--- config.mk ---
export PLATFORM = ihp-sg13g2
export DESIGN_NAME = if_fetch
export DESIGN_NICKNAME = d
export VERILOG_FILES = /design/src/rtl/if_fetch_pkg.sv /design/src/rtl/if_inst_buf.sv /design/src/rtl/if_fetch.sv
export SDC_FILE = /design/constraint.sdc
export NUM_CORES = 1
export LEC_CHECK = 0
export ABC_AREA = 1
export CAP_MARGIN = 20
export CORE_UTILIZATION = 55
export CTS_CLUSTER_SIZE = 7
export DETAILED_ROUTE_END_ITERATION = 10
export DONT_BUFFER_PORTS = 1
export PLACE_DENSITY = 0.79
export SYNTH_ARGS = -nofsm -noshare
export SYNTH_HDL_FRONTEND = slang
export SYNTH_HIERARCHICAL = 1
export SYNTH_SLANG_ARGS = --single-unit
--- constraint.sdc ---
create_clock -name clk -period 2.35 [get_ports clk]
set_input_delay 0.47 -clock clk [delete_from_list [all_inputs] [get_ports clk]]
set_output_delay 0.47 -clock clk [all_outputs]
set_load 0.005 [all_outputs]
--- src/rtl/if_fetch_pkg.sv ---
// Shared constants and state encoding for the instruction fetch stage.
package if_fetch_pkg;

  localparam int unsigned INST_W       = 32;
  localparam logic [31:0] RESET_PC_DEF = 32'h8000_0000;
  localparam logic [31:0] NOP_INST_DEF = 32'h0000_0000;

  typedef enum logic [1:0] {
    FETCH = 2'd0,
    HOLD  = 2'd1,
    DRAIN = 2'd2
  } fetch_state_e;

endpackage

--- src/rtl/if_inst_buf.sv ---
// Load-enabled instruction holding register, resets to the NOP encoding.
module if_inst_buf
  import if_fetch_pkg::*;
#(
  parameter logic [INST_W-1:0] RST_VAL = NOP_INST_DEF
) (
  input  logic              clk,
  input  logic              rst,
  input  logic              load,
  input  logic [INST_W-1:0] d,
  output logic [INST_W-1:0] q
);

  logic [INST_W-1:0] data_q;
  logic [INST_W-1:0] data_d;

  always_comb begin
    data_d = data_q;
    if (load) data_d = d;
  end

  always_ff @(posedge clk or posedge rst) begin
    if (rst) data_q <= RST_VAL;
    else     data_q <= data_d;
  end

  assign q = data_q;

endmodule

--- src/rtl/if_fetch.sv ---
// Instruction fetch stage: issues word requests, presents instructions to IF/ID,
// buffers across downstream stalls and drains outstanding requests on redirect.
module if_fetch
  import if_fetch_pkg::*;
#(
  parameter logic [31:0]       RESET_PC = RESET_PC_DEF,
  parameter logic [INST_W-1:0] NOP_INST = NOP_INST_DEF
) (
  input  logic              clk,
  input  logic              rst,
  input  logic              stall,
  input  logic              br_taken,
  input  logic [31:0]       br_target,
  output logic              imem_req,
  output logic [31:0]       imem_addr,
  input  logic              imem_ack,
  input  logic [INST_W-1:0] imem_rdata,
  output logic [31:0]       IF_pc,
  output logic [INST_W-1:0] IF_inst,
  output logic              if_stall_req
);

  fetch_state_e      state_q, state_d;
  logic [31:0]       pc_q, pc_d;
  logic [31:0]       drain_addr_q, drain_addr_d;
  logic [31:0]       pc_inc;
  logic [31:0]       br_pc;
  logic              buf_load;
  logic [INST_W-1:0] buf_inst;
  logic              fetch_hit;
  logic              presented;

  assign pc_inc = pc_q + 32'd4;
  assign br_pc  = br_target & ~32'd3;

  if_inst_buf #(
    .RST_VAL (NOP_INST)
  ) u_inst_buf (
    .clk  (clk),
    .rst  (rst),
    .load (buf_load),
    .d    (imem_rdata),
    .q    (buf_inst)
  );

  always_comb begin
    state_d      = state_q;
    pc_d         = pc_q;
    drain_addr_d = drain_addr_q;
    buf_load     = 1'b0;
    case (state_q)
      FETCH: begin
        if (br_taken) begin
          pc_d = br_pc;
          // Redirect with the request still open: remember its address so it
          // stays on the bus until the stale response arrives.
          if (!imem_ack) begin
            state_d      = DRAIN;
            drain_addr_d = pc_q;
          end
        end else if (imem_ack) begin
          if (stall) begin
            state_d  = HOLD;
            buf_load = 1'b1;
          end else begin
            pc_d = pc_inc;
          end
        end
      end
      HOLD: begin
        if (br_taken) begin
          pc_d    = br_pc;
          state_d = FETCH;
        end else if (!stall) begin
          pc_d    = pc_inc;
          state_d = FETCH;
        end
      end
      DRAIN: begin
        if (br_taken) pc_d = br_pc;
        if (imem_ack) state_d = FETCH;
      end
      default: state_d = FETCH;
    endcase
  end

  always_ff @(posedge clk or posedge rst) begin
    if (rst) begin
      state_q      <= FETCH;
      pc_q         <= RESET_PC;
      drain_addr_q <= RESET_PC;
    end else begin
      state_q      <= state_d;
      pc_q         <= pc_d;
      drain_addr_q <= drain_addr_d;
    end
  end

  // Outputs are gated by rst directly so they are quiet while reset is held.
  always_comb begin
    fetch_hit    = (state_q == FETCH) && imem_ack;
    presented    = !rst && (fetch_hit || (state_q == HOLD));
    imem_req     = !rst && (state_q != HOLD);
    imem_addr    = (state_q == DRAIN) ? drain_addr_q : pc_q;
    IF_pc        = pc_q;
    if_stall_req = !presented;
    IF_inst      = NOP_INST;
    if (presented) IF_inst = (state_q == HOLD) ? buf_inst : imem_rdata;
  end

endmodule

Yosys cells after proc, flatten, opt, wreduce, memory -nomap -nowiden
Index checks and enable logic that the tools add are counted.
{"block": "word_totals", "elab_cells": 47, "output_inout_bits": 98, "in_bits": 69, "ff_bits": 98}
{"block": "classes", "muxes": 21, "eq_ne": 9, "bitwise_logic": 1, "reduce_logical": 11, "addsub": 1}
{"operator": "$mux 32", "n": 8}
{"operator": "$pmux 32 s3", "n": 1}
{"operator": "$add 32x3->32 const B", "n": 1}
{"operator": "$mux 2", "n": 7}
{"operator": "$ne 3x3->1 const B", "n": 4}
{"operator": "$pmux 2 s3", "n": 1}
{"operator": "$reduce_and 3->1", "n": 2}
{"operator": "$reduce_and 5->1", "n": 1}
{"operator": "$mux 1", "n": 4}
{"operator": "$ne 2x2->1 const B", "n": 2}
{"operator": "$logic_and 1x1->1", "n": 3}
{"operator": "$reduce_bool 3->1", "n": 1}
{"operator": "$eq 2x1->1 const B", "n": 1}
{"operator": "$eq 2x2->1 const B", "n": 1}
{"operator": "$logic_not 1->1", "n": 2}
{"operator": "$logic_not 2->1", "n": 1}
{"operator": "$ne 2x1->1 const B", "n": 1}
{"operator": "$logic_or 1x1->1", "n": 1}
{"operator": "$not 1->1", "n": 1}

Logic depth before layout (Yosys ltp)
Gate-level depths: netlist of run 1.
{"block": "depth", "depth_word": 5, "ltp_mapped": 15, "ltp_nobuf": 15}

Modules after synthesis
Netlist of run 1, hierarchy kept.
{"mod": "if_fetch", "area_each_um2": 6994.1, "cells_per_inst": 540, "seq_area_each_um2": 3037.3, "n_inst": 1}
{"mod": "if_inst_buf", "area_each_um2": 2774.2, "cells_per_inst": 137, "seq_area_each_um2": 1567.6, "n_inst": 1}

Least setup slack after synthesis of run 1
OpenSTA, ideal clock, no wires.
{"block": "synth_path", "kind": "register to register", "start": "register pc_q[3], in the netlist IF_pc[3]", "end": "register pc_q[28], in the netlist IF_pc[28]", "arrival_time_ps": 1976, "setup_ps": 123, "stages_incl_launch_ff": 15, "path_slack_ps": 251, "path_cell_list": "dfrbpq_1 > nand2_2 > nor3_2 > nand4_1 > nor3_2 > nand4_1 > nor3_2 > nand4_1 > nor3_2 > nand3_1 > nor2_2 > nand2_1 > xnor2_1 > nand2_1 > a21oi_1"}
{"block": "synth_between", "elab_chain_cells": 5}
{"item": "start: declaration", "line_no": "if_fetch.sv:24", "source": "logic [31:0] pc_q, pc_d;"}
{"item": "start signal: assignment", "line_no": "if_fetch.sv:94", "source": "pc_q <= pc_d;"}
{"item": "$add 32x3->32 (*)", "line_no": "if_fetch.sv:33", "source": "assign pc_inc = pc_q + 32'd4;"}
{"item": "$mux 32 (*)", "line_no": "if_fetch.sv:62, if_fetch.sv:74"}
{"item": "$mux 32", "line_no": "if_fetch.sv:61", "source": "end else if (imem_ack) begin"}
{"item": "$mux 32", "line_no": "if_fetch.sv:53", "source": "if (br_taken) begin"}
{"item": "$pmux 32 s3 (*)", "line_no": "if_fetch.sv:51", "source": "case (state_q)"}
Mark *: on every way between the ends. The rest lies on a longest branch, timed or not. The select of a mux whose other input is x is not followed.
A chain may end at the register's enable or synchronous reset.

Worst setup path in the final report of run 1
{"block": "layout_path", "start": "register pc_q[2], in the netlist IF_pc[2]", "end": "register pc_q[27], in the netlist IF_pc[27]"}
The elaborated chain is that of the path after synthesis.

==> impl_metrics.tcl, run 1 <==
set metrics [dict create \
    status "complete, but fails checks" \
    violations "max-fanout violations" \
    synth.distinct_cells 26 \
    pwr-share-clk 0.198 \
    arrival_ns 2.51 \
    synth_top_area_frac 0.471 \
    grt_max_degree 17 \
    cts-buffers-inserted 17 \
    dp.cells 706 \
    fin_cells 738 \
    synth-simple-area-share 0.251 \
    port_buffers 0 \
    grt_usage 0.0923 \
    switching_share 0.234 \
    viasPerCell 6.31 \
    multi_input_area_um2 4270 \
    cts_tree "built" \
    drive_gt1_frac 0.133 \
    grt_pass1_wl_um 30300 \
    dpl_worst_slack_ns -0.0342 \
    hold_path_depth 1 \
    critPathRequiredTime_ns 2.56 \
    synth_mux_area_frac 0 \
    cpLargestDelayFamily "simple AND/OR/NAND/NOR gates" \
    max-cap-violations 0 \
    rr_worst_depth 16 \
    start_kind "flip-flop" \
    cts_hold_buf 0 \
    timing.final.ws_setup_ns 0.0514 \
    critPathMaxStageDelay_ns 0.21 \
    vdd_drop_max_v 0.0156 \
    syn_area_per_cell_um2 14.4 \
    worstPathCellList "nand2_2 -> nor3_2 -> nand4_1 -> nor3_2 -> nand4_1 -> buf_2 -> nor3_2 -> nand4_1 -> nor3_2 -> nand3_1 -> buf_4 -> nor2_2 -> buf_1 -> xnor2_1 -> o21ai_1 -> o21ai_1" \
    ys_top_cells_by_area "dfrbpq_1 (47%), nand2_1 (14%), o21ai_1 (8.9%)" \
    drv_fanout 1 \
    max_clock_freq_mhz 435 \
    htree_levels 4 \
    wirelength_um 19500 \
    fin_crit_sh 0.978 \
    vias 4654 \
    overflow 0 \
    die_h_um 168 \
    synth_top_area_cell "dfrbpq_1" \
    final_util 0.602 \
    dr.first_iter.drc_count 233 \
    max-clock-path-buffers 2 \
    path_depth 16 \
    synth_xor_area_frac 0.0163 \
    clkLatencyLatePin_ns 0.33 \
    hpwl_um 15800 \
    timing.final.hold_violations 0 \
    fill_cells 910 \
    rows 34 \
    slew_headroom 0.838 \
    rsz0062_at_grt "true" \
    end_kind "flip-flop" \
    fin_crit_ns 2.30 \
    antenna_found_initial 0 \
    path_clk_slew_ns 0.04 \
    first_global_vias 4476 \
    antennaDiodeCount 0 \
    p_int_mw 3.49 \
    slew_violations 0 \
    hold_ws_ns 0.229 \
    p_per_area_nw_per_um2 443 \
    setup_violations 0 \
    place_congestion 0.556 \
    ant_nets 0 \
    worst_pin_slew_ns 0.406 \
    p_comb_frac 0.164 \
    synth_cells 677 \
    synth_comb_area_leader "simple AND/OR/NAND/NOR gates" \
    p_switching_mw 1.07 \
    critPathSlowestCell "dfrbpq_2" \
    ys_seq_area_frac 0.471 \
    clock_skew_ns 0.00548 \
    areaGrowthSynthToFinish_pct 5.29 \
    clockRootBuffer "buf_4" \
    hold_class "input pin to flip-flop" \
    synthFlopType "dfrbpq_1" \
    crit_type "flip-flop to flip-flop" \
    ys_warn_count 4 \
    cp_common_cell "nor3_2" \
    num-nets-final 807 \
    p_total_mw 4.56 \
    ioPinCount 167 \
    regArea_um2 4610 \
    critPathBufInv 3 \
    syn-cell-area_um2 9770 \
    start_util 0.572 \
    synth_compound_area_frac 0.169 \
    drcViolationCount 0 \
    leakagePower_nw 479 \
    ys_ff_latch 94 \
    core_area_um2 17100 \
    tap-cell-count 0 \
    clkSinkCount 94 \
    wl_per_cell_um 26.5 \
    firstDrtPassIters 4 \
    power_frac_seq 0.638 \
    die-area_um2 28300 \
    die_w_um 168 \
    critPathMaxFanout 4 \
]
[synthesized netlist by cell type (all sizes together) (5+ instances only)]
cell and n:
nand2 252, o21ai 96, dfrbpq 94, a21oi 57, inv 56, buf 47
nor2 17, a21o 11, a22oi 11, xnor2 11, nand3 8, nor3 5
[what timing repair did]
item                       in CTS  in global routing
setup endpoints to repair       3                  6
resized for setup               0                  5
setup buffers                   2                 11
pin swaps                       1                  8
[cells by family after synthesis]
family / after synthesis
simple gates: 293
compound gates: 175
buf+inv: 103
flops: 94
xor+xnor: 11
other cells: 1
[power groups by stage]
stage	logic [mW]	registers, mW	clock network, mW
floorplan	0.586	2.86	0
global placement	0.717	2.91	0
detailed placement	0.744	2.93	0
CTS	0.748	2.91	0.919
global route	0.856	2.94	0.991
finish	0.750	2.91	0.903
[cell usage in the layout, fill, tap and decap left out]
cell	count
buf_1	81
nor3_2	5
nor2_2	1
tielo	4
nand3b_1	3
inv_1	55
buf_4	2
nand4_1	3
buf_8	16
nand2b_1	2
nand2_1	189
dfrbpq_2	3
nand2b_2	1
nand2_2	63
a21oi_1	57
xnor2_1	11
nand3_1	8
buf_2	4
o21ai_1	96
a21o_1	11
dfrbpq_1	91
a22oi_1	11
nor2b_1	2
inv_2	2
inv_16	1
nor2_1	16
[state kept, by name, indices dropped and copies added (netlist names)]
| signal | cells |
|---|---|
| IF_pc | 30 |
| drain_addr_q | 30 |
| state_q | 2 |
| u_inst_buf/q | 32 |
[metrics by stage]
step | TNS, ns | instance area [um2]
6_report | 0 | 10300
5_1_grt | -0.743 | 10300
4_1_cts | 0 | 10200
3_5_place_dp | -0.0649 | 9770
3_3_place_gp | 0 | 9770
2_1_floorplan | 0 | 9790
[worst paths after layout]
path	from	endpoint	slack [ns]
max	IF_pc[2]	IF_pc[27]	0.05
min	imem_ack	state_q[1]	0.23
max reg2reg	IF_pc[2]	IF_pc[27]	0.05
min reg2reg	u_inst_buf/q[11]	u_inst_buf/q[11]	0.29
max in group asynchronous	rst	IF_pc[24]	1.34
min in group asynchronous	rst	u_inst_buf/q[23]	0.38
[final cells by class]
| type | instances | share of cell area |
|---|---|---|
| flip-flops and latches | 94 | 0.448 |
| multi-input cells | 479 | 0.415 |
| repair buffers | 86 | 0.0621 |
| clock buffers | 17 | 0.0381 |
| inverters | 56 | 0.0328 |
| tie cells | 4 | 0.00282 |
| clock inverters | 2 | 0.00106 |
[metal layers]
layer   wire length [um]  up-vias  GRT usage
Metal4               768        2   0.000482
Metal3              8700      144      0.145
Metal1                 -     2369          -
Metal5                 4        -          0
Metal2             10100     2139      0.233
No activity file was read; power rests on OpenSTA's default activity.
==> run 2, diff against run 1 <==
Settings changed: ABC_CLOCK_PERIOD_IN_PS set to 2350, CAP_MARGIN 20 to 40, CORE_MARGIN set to 22.
==> impl_metrics.tcl, run 2 (synthesis results as in run 1) <==
set metrics [dict create \
    rsz0062_at_grt "true" \
    antennaDiodeCount 0 \
    arrival_ns 2.47 \
    p_switching_mw 1.08 \
    placed_cell_area_um2 9760 \
    drv_fanout 1 \
    core_area_um2 17600 \
    setup_tns_ns 0 \
    hold_ws_ns 0.224 \
    max-cap-violations 0 \
    hold_class "input pin to flip-flop" \
    ant_nets 0 \
    start_util 0.555 \
    fin_cells 732 \
    drive_gt1_frac 0.130 \
    dpl_worst_slack_ns -0.00712 \
    num-nets-final 801 \
    worstPathCellList "nand2_2 -> nor3_2 -> nand4_1 -> nor3_2 -> nand4_1 -> buf_2 -> nor3_2 -> nand4_1 -> nor3_2 -> nand3_1 -> buf_4 -> nor2_2 -> nand2_1 -> xnor2_1 -> nand2_1 -> a21oi_1" \
    port_buffers 0 \
    design_area_um2 10200 \
    critPathMaxStageDelay_ns 0.21 \
    firstDrtPassIters 5 \
    largest_reg_flops 32 \
    rows 35 \
    cts_tree "built" \
    leakagePower_nw 513 \
    dp.cells 706 \
    p_comb_frac 0.165 \
    rrSetupSlack_ns 0.09 \
    clock_skew_ns 0.00561 \
    cpLargestDelayFamily "simple AND/OR/NAND/NOR gates" \
    power_frac_seq 0.636 \
    slew_violations 0 \
    vias 4630 \
    antenna_found_initial 0 \
    fin_crit_sh 0.963 \
    clkSinkCount 94 \
    end_kind "flip-flop" \
    timing.final.hold_violations 0 \
    max-clock-path-buffers 2 \
    slew_headroom 0.840 \
    critPathSlowestCell "dfrbpq_2" \
    drcViolationCount 0 \
    grt_max_degree 17 \
    tap-cell-count 0 \
    p_int_mw 3.49 \
    hpwl_um 16900 \
    timing.final.ws_setup_ns 0.0869 \
    overflow 0 \
    viasPerCell 6.33 \
    setup_violations 0 \
    cp_common_cell "nor3_2" \
    status "complete, but fails checks" \
    p_total_mw 4.57 \
    ioPinCount 167 \
    fin_crit_ns 2.26 \
    vdd_drop_max_v 0.00998 \
    final_util 0.582 \
    max_clock_freq_mhz 442 \
    cts_hold_buf 0 \
    worst_pin_slew_ns 0.401 \
    wl_per_cell_um 28.4 \
    p_per_area_nw_per_um2 447 \
    layout_commonest_cell "nand2_1" \
    fill_cells 962 \
    critPathBufInv 2 \
    die-area_um2 31400 \
    clkLatencyLatePin_ns 0.33 \
    place_congestion 0.576 \
    cts-buffers-inserted 17 \
    grt_usage 0.0874 \
    areaGrowthSynthToFinish_pct 4.77 \
    critPathRequiredTime_ns 2.56 \
    die_w_um 177 \
    switching_share 0.237 \
    crit_type "flip-flop to flip-flop" \
    grt_pass1_wl_um 31100 \
    first_global_vias 4500 \
    path_clk_slew_ns 0.03 \
    violations "max-fanout violations" \
    die_h_um 177 \
    critPathMaxFanout 4 \
    htree_levels 4 \
    clockRootBuffer "buf_4" \
    wirelength_um 20800 \
    start_kind "flip-flop" \
    layout_common_cells "nand2_1 (191), o21ai_1 (96), dfrbpq_1 (91)" \
    dr.first_iter.drc_count 248 \
    pwr-share-clk 0.199 \
]
-- run 2: cell types whose count changed in the layout (fill, tap and decap cells not counted), sizes merged --
cell and change:
buf -6
-- run 2: power by group through the flow --
stage / logic, mW / registers, mW / clock network (mW)
finish: 0.755 / 2.91 / 0.909
global route: 0.855 / 2.94 / 0.978
CTS: 0.759 / 2.91 / 0.925
detailed placement: 0.755 / 2.93 / 0
global placement: 0.722 / 2.91 / 0
floorplan: 0.586 / 2.86 / 0
-- run 2: timing repair --
action	in CTS	in global routing
resized for setup	0	4
setup endpoints to repair	1	19
pin swaps	1	5
setup buffers	2	5
-- run 2: area by class of cell --
class	instances	area (um2)	area share
Clock inverter	2	10.9	0.00106
Clock buffer	17	392	0.0383
Multi-Input combinational cell	479	4260	0.417
Timing Repair Buffer	80	591	0.0578
Inverter	56	337	0.0330
Sequential cell	94	4610	0.450
Tie cell	4	29.0	0.00284
-- run 2: worst paths after layout --
| check | depth (start not counted) | start | end |
|---|---|---|---|
| min in group asynchronous | 1 | rst | drain_addr_q[17] |
| max | 16 | IF_pc[3] | IF_pc[28] |
| min | 1 | imem_ack | state_q[1] |
| max reg2reg | 16 | IF_pc[3] | IF_pc[28] |
| max in group asynchronous | 3 | rst | drain_addr_q[23] |
| min reg2reg | 2 | u_inst_buf/q[20] | u_inst_buf/q[20] |
-- run 2: routing by layer --
layer,vias up,GRT usage,routed length [um]
Metal1,2348,-,-
Metal3,115,0.136,9190
Metal5,-,0,0
Metal2,2167,0.223,10900
Metal4,0,0.00160,692
==> run 3, diff against run 2 <==
Settings changed: BUFFER_PORTS_ARGS set to -buffer_cell sg13g2_buf_2, CORE_UTILIZATION 55 to 54, DONT_BUFFER_PORTS 1 to not set, PLACE_DENSITY 0.79 to 0.89, SETUP_SLACK_MARGIN set to 0.2.
==> impl_metrics.tcl, run 3 (synthesis results as in run 1) <==
set metrics [dict create \
    antennaDiodeCount 0 \
    slew_violations 0 \
    vdd_drop_max_v 0.00475 \
    die_w_um 179 \
    switching_share 0.237 \
    viasPerCell 5.60 \
    clkSinkCount 94 \
    fill_cells 903 \
    areaGrowthSynthToFinish_pct 20.7 \
    rows 35 \
    antenna_found_initial 0 \
    fin_crit_ns 2.07 \
    max_clock_freq_mhz 483 \
    hold_class "flip-flop to flip-flop" \
    cts-buffers-inserted 17 \
    wl_per_cell_um 23.9 \
    start_kind "flip-flop" \
    cp_common_cell "nor3_2" \
    rsz0062_at_grt "true" \
    critPathMaxFanout 4 \
    critPathBufInv 3 \
    power_frac_seq 0.599 \
    regArea_um2 4610 \
    path_clk_slew_ns 0.04 \
    setup_violations 0 \
    grt_max_degree 17 \
    dr.first_iter.drc_count 282 \
    hpwl_um 17500 \
    p_comb_frac 0.212 \
    grt_pass1_wl_um 33100 \
    die_h_um 179 \
    drcViolationCount 0 \
    ioPinCount 167 \
    place_congestion 0.555 \
    dr_wl_metal3_um 9340 \
    clkLatencyLatePin_ns 0.33 \
    p_per_area_nw_per_um2 407 \
    worstPathCellList "nand2_2 -> nor3_2 -> nand4_1 -> nor3_2 -> nand4_1 -> buf_2 -> nor3_2 -> nand4_1 -> buf_2 -> nor3_2 -> nand3_1 -> buf_1 -> nor2_2 -> nand2_2 -> xnor2_1 -> nand2_1 -> a21oi_1" \
    cpLargestDelayFamily "simple AND/OR/NAND/NOR gates" \
    fin_crit_sh 0.881 \
    die-area_um2 31900 \
    core_area_um2 17800 \
    timing.final.hold_violations 0 \
    wl_metal4_um 758 \
    overflow 0 \
    critPathSlowestCell "dfrbpq_2" \
    crit_type "flip-flop to flip-flop" \
    grt_usage 0.0908 \
    slew_headroom 0.775 \
    end_kind "flip-flop" \
    hold_ws_ns 0.291 \
    p_int_mw 3.66 \
    vias 5078 \
    port_buffers 160 \
    start_util 0.549 \
    wirelength_um 21700 \
    num-nets-final 975 \
    multi_input_area_um2 4270 \
    first_global_vias 4955 \
    leakagePower_nw 449 \
    violations "max-fanout violations" \
    pwr-share-clk 0.189 \
    layout_commonest_cell "nand2_1" \
    arrival_ns 2.28 \
    drive_gt1_frac 0.283 \
    cts_hold_buf 0 \
    critPathMaxStageDelay_ns 0.19 \
    wl_metal2_um 11600 \
    cts_tree "built" \
    ant_nets 0 \
    status "complete, but fails checks" \
    setup_tns_ns 0 \
    max-cap-violations 0 \
    clockRootBuffer "buf_4" \
    largest_reg_flops 32 \
    max-clock-path-buffers 2 \
    drv_fanout 1 \
    critPathRequiredTime_ns 2.56 \
    worst_pin_slew_ns 0.565 \
    p_switching_mw 1.14 \
    firstDrtPassIters 4 \
    clock_skew_ns 0.00515 \
    tap-cell-count 0 \
    layout_common_cells "nand2_1 (189), buf_2 (163), o21ai_1 (96)" \
    htree_levels 4 \
]
## run 3: cell types whose count changed in the layout (fill, tap and decap cells not counted), moves of 2 or more
cell / before / now
nand2_2: 61 / 63
buf_2: 2 / 163
buf_1: 77 / 91
nand2_1: 191 / 189
## run 3: tightest hold or removal path, delay by kind of cell (launching register included)
family,cells,cell delay [ns]
AND/OR/NAND/NOR,2,0.07
flip-flops,1,0.19
## run 3: stage by stage
| stage | utilization | total power [mW] | instance area (um2) | setup slack, ns | std cells |
|---|---|---|---|---|---|
| 6_report | 0.663 | 4.80 | 11800 | 0.279 | 906 |
| 5_1_grt | 0.663 | 5.03 | 11800 | 0.127 | 906 |
| 4_1_cts | 0.661 | 4.82 | 11700 | 0.194 | 902 |
| 3_5_place_dp | 0.630 | 3.90 | 11200 | 0.00543 | 865 |
| 3_3_place_gp | 0.630 | 3.86 | 11200 | 0.105 | 865 |
| 2_1_floorplan | - | 3.44 | 9790 | 0.251 | 680 |
## run 3: repair_timing
item	4_1_cts	5_1_grt
pin swaps	10	9
setup endpoints to repair	6	9
gates resized for setup	2	4
setup buffers	18	4
## run 3: cell type report
type	count	share of cell area
Clock buffer	17	0.0332
Clock inverter	2	0.000923
Multi-Input combinational cell	479	0.362
Timing Repair Buffer	254	0.181
Sequential cell	94	0.391
Inverter	56	0.0286
Tie cell	4	0.00246
## run 3: final timing paths
check                                  from               end  slack, ns  cells after the start
min reg2reg                u_inst_buf/q[24]  u_inst_buf/q[24]       0.29                      2
min in group asynchronous               rst         IF_pc[11]       0.45                      2
min                        u_inst_buf/q[24]  u_inst_buf/q[24]       0.29                      2
max in group asynchronous               rst  drain_addr_q[20]       1.37                      4
max                                IF_pc[2]         IF_pc[28]       0.28                     17
max reg2reg                        IF_pc[2]         IF_pc[28]       0.28                     17
## run 3: metal layers
metal   GRT usage  up-vias  share of wire
Metal1          -     2697              -
Metal2      0.239     2254           0.53
Metal3      0.136      125           0.43
Metal4    0.00102        2          0.035
Metal5          0        -       0.000046
## run 3: power by group through the flow
stage	clock, mW	combinational, mW	sequential (mW)
global placement	0	0.978	2.88
floorplan	0	0.586	2.86
global route	0.979	1.14	2.91
CTS	0.920	1.03	2.88
finish	0.909	1.02	2.88
detailed placement	0	1.00	2.90
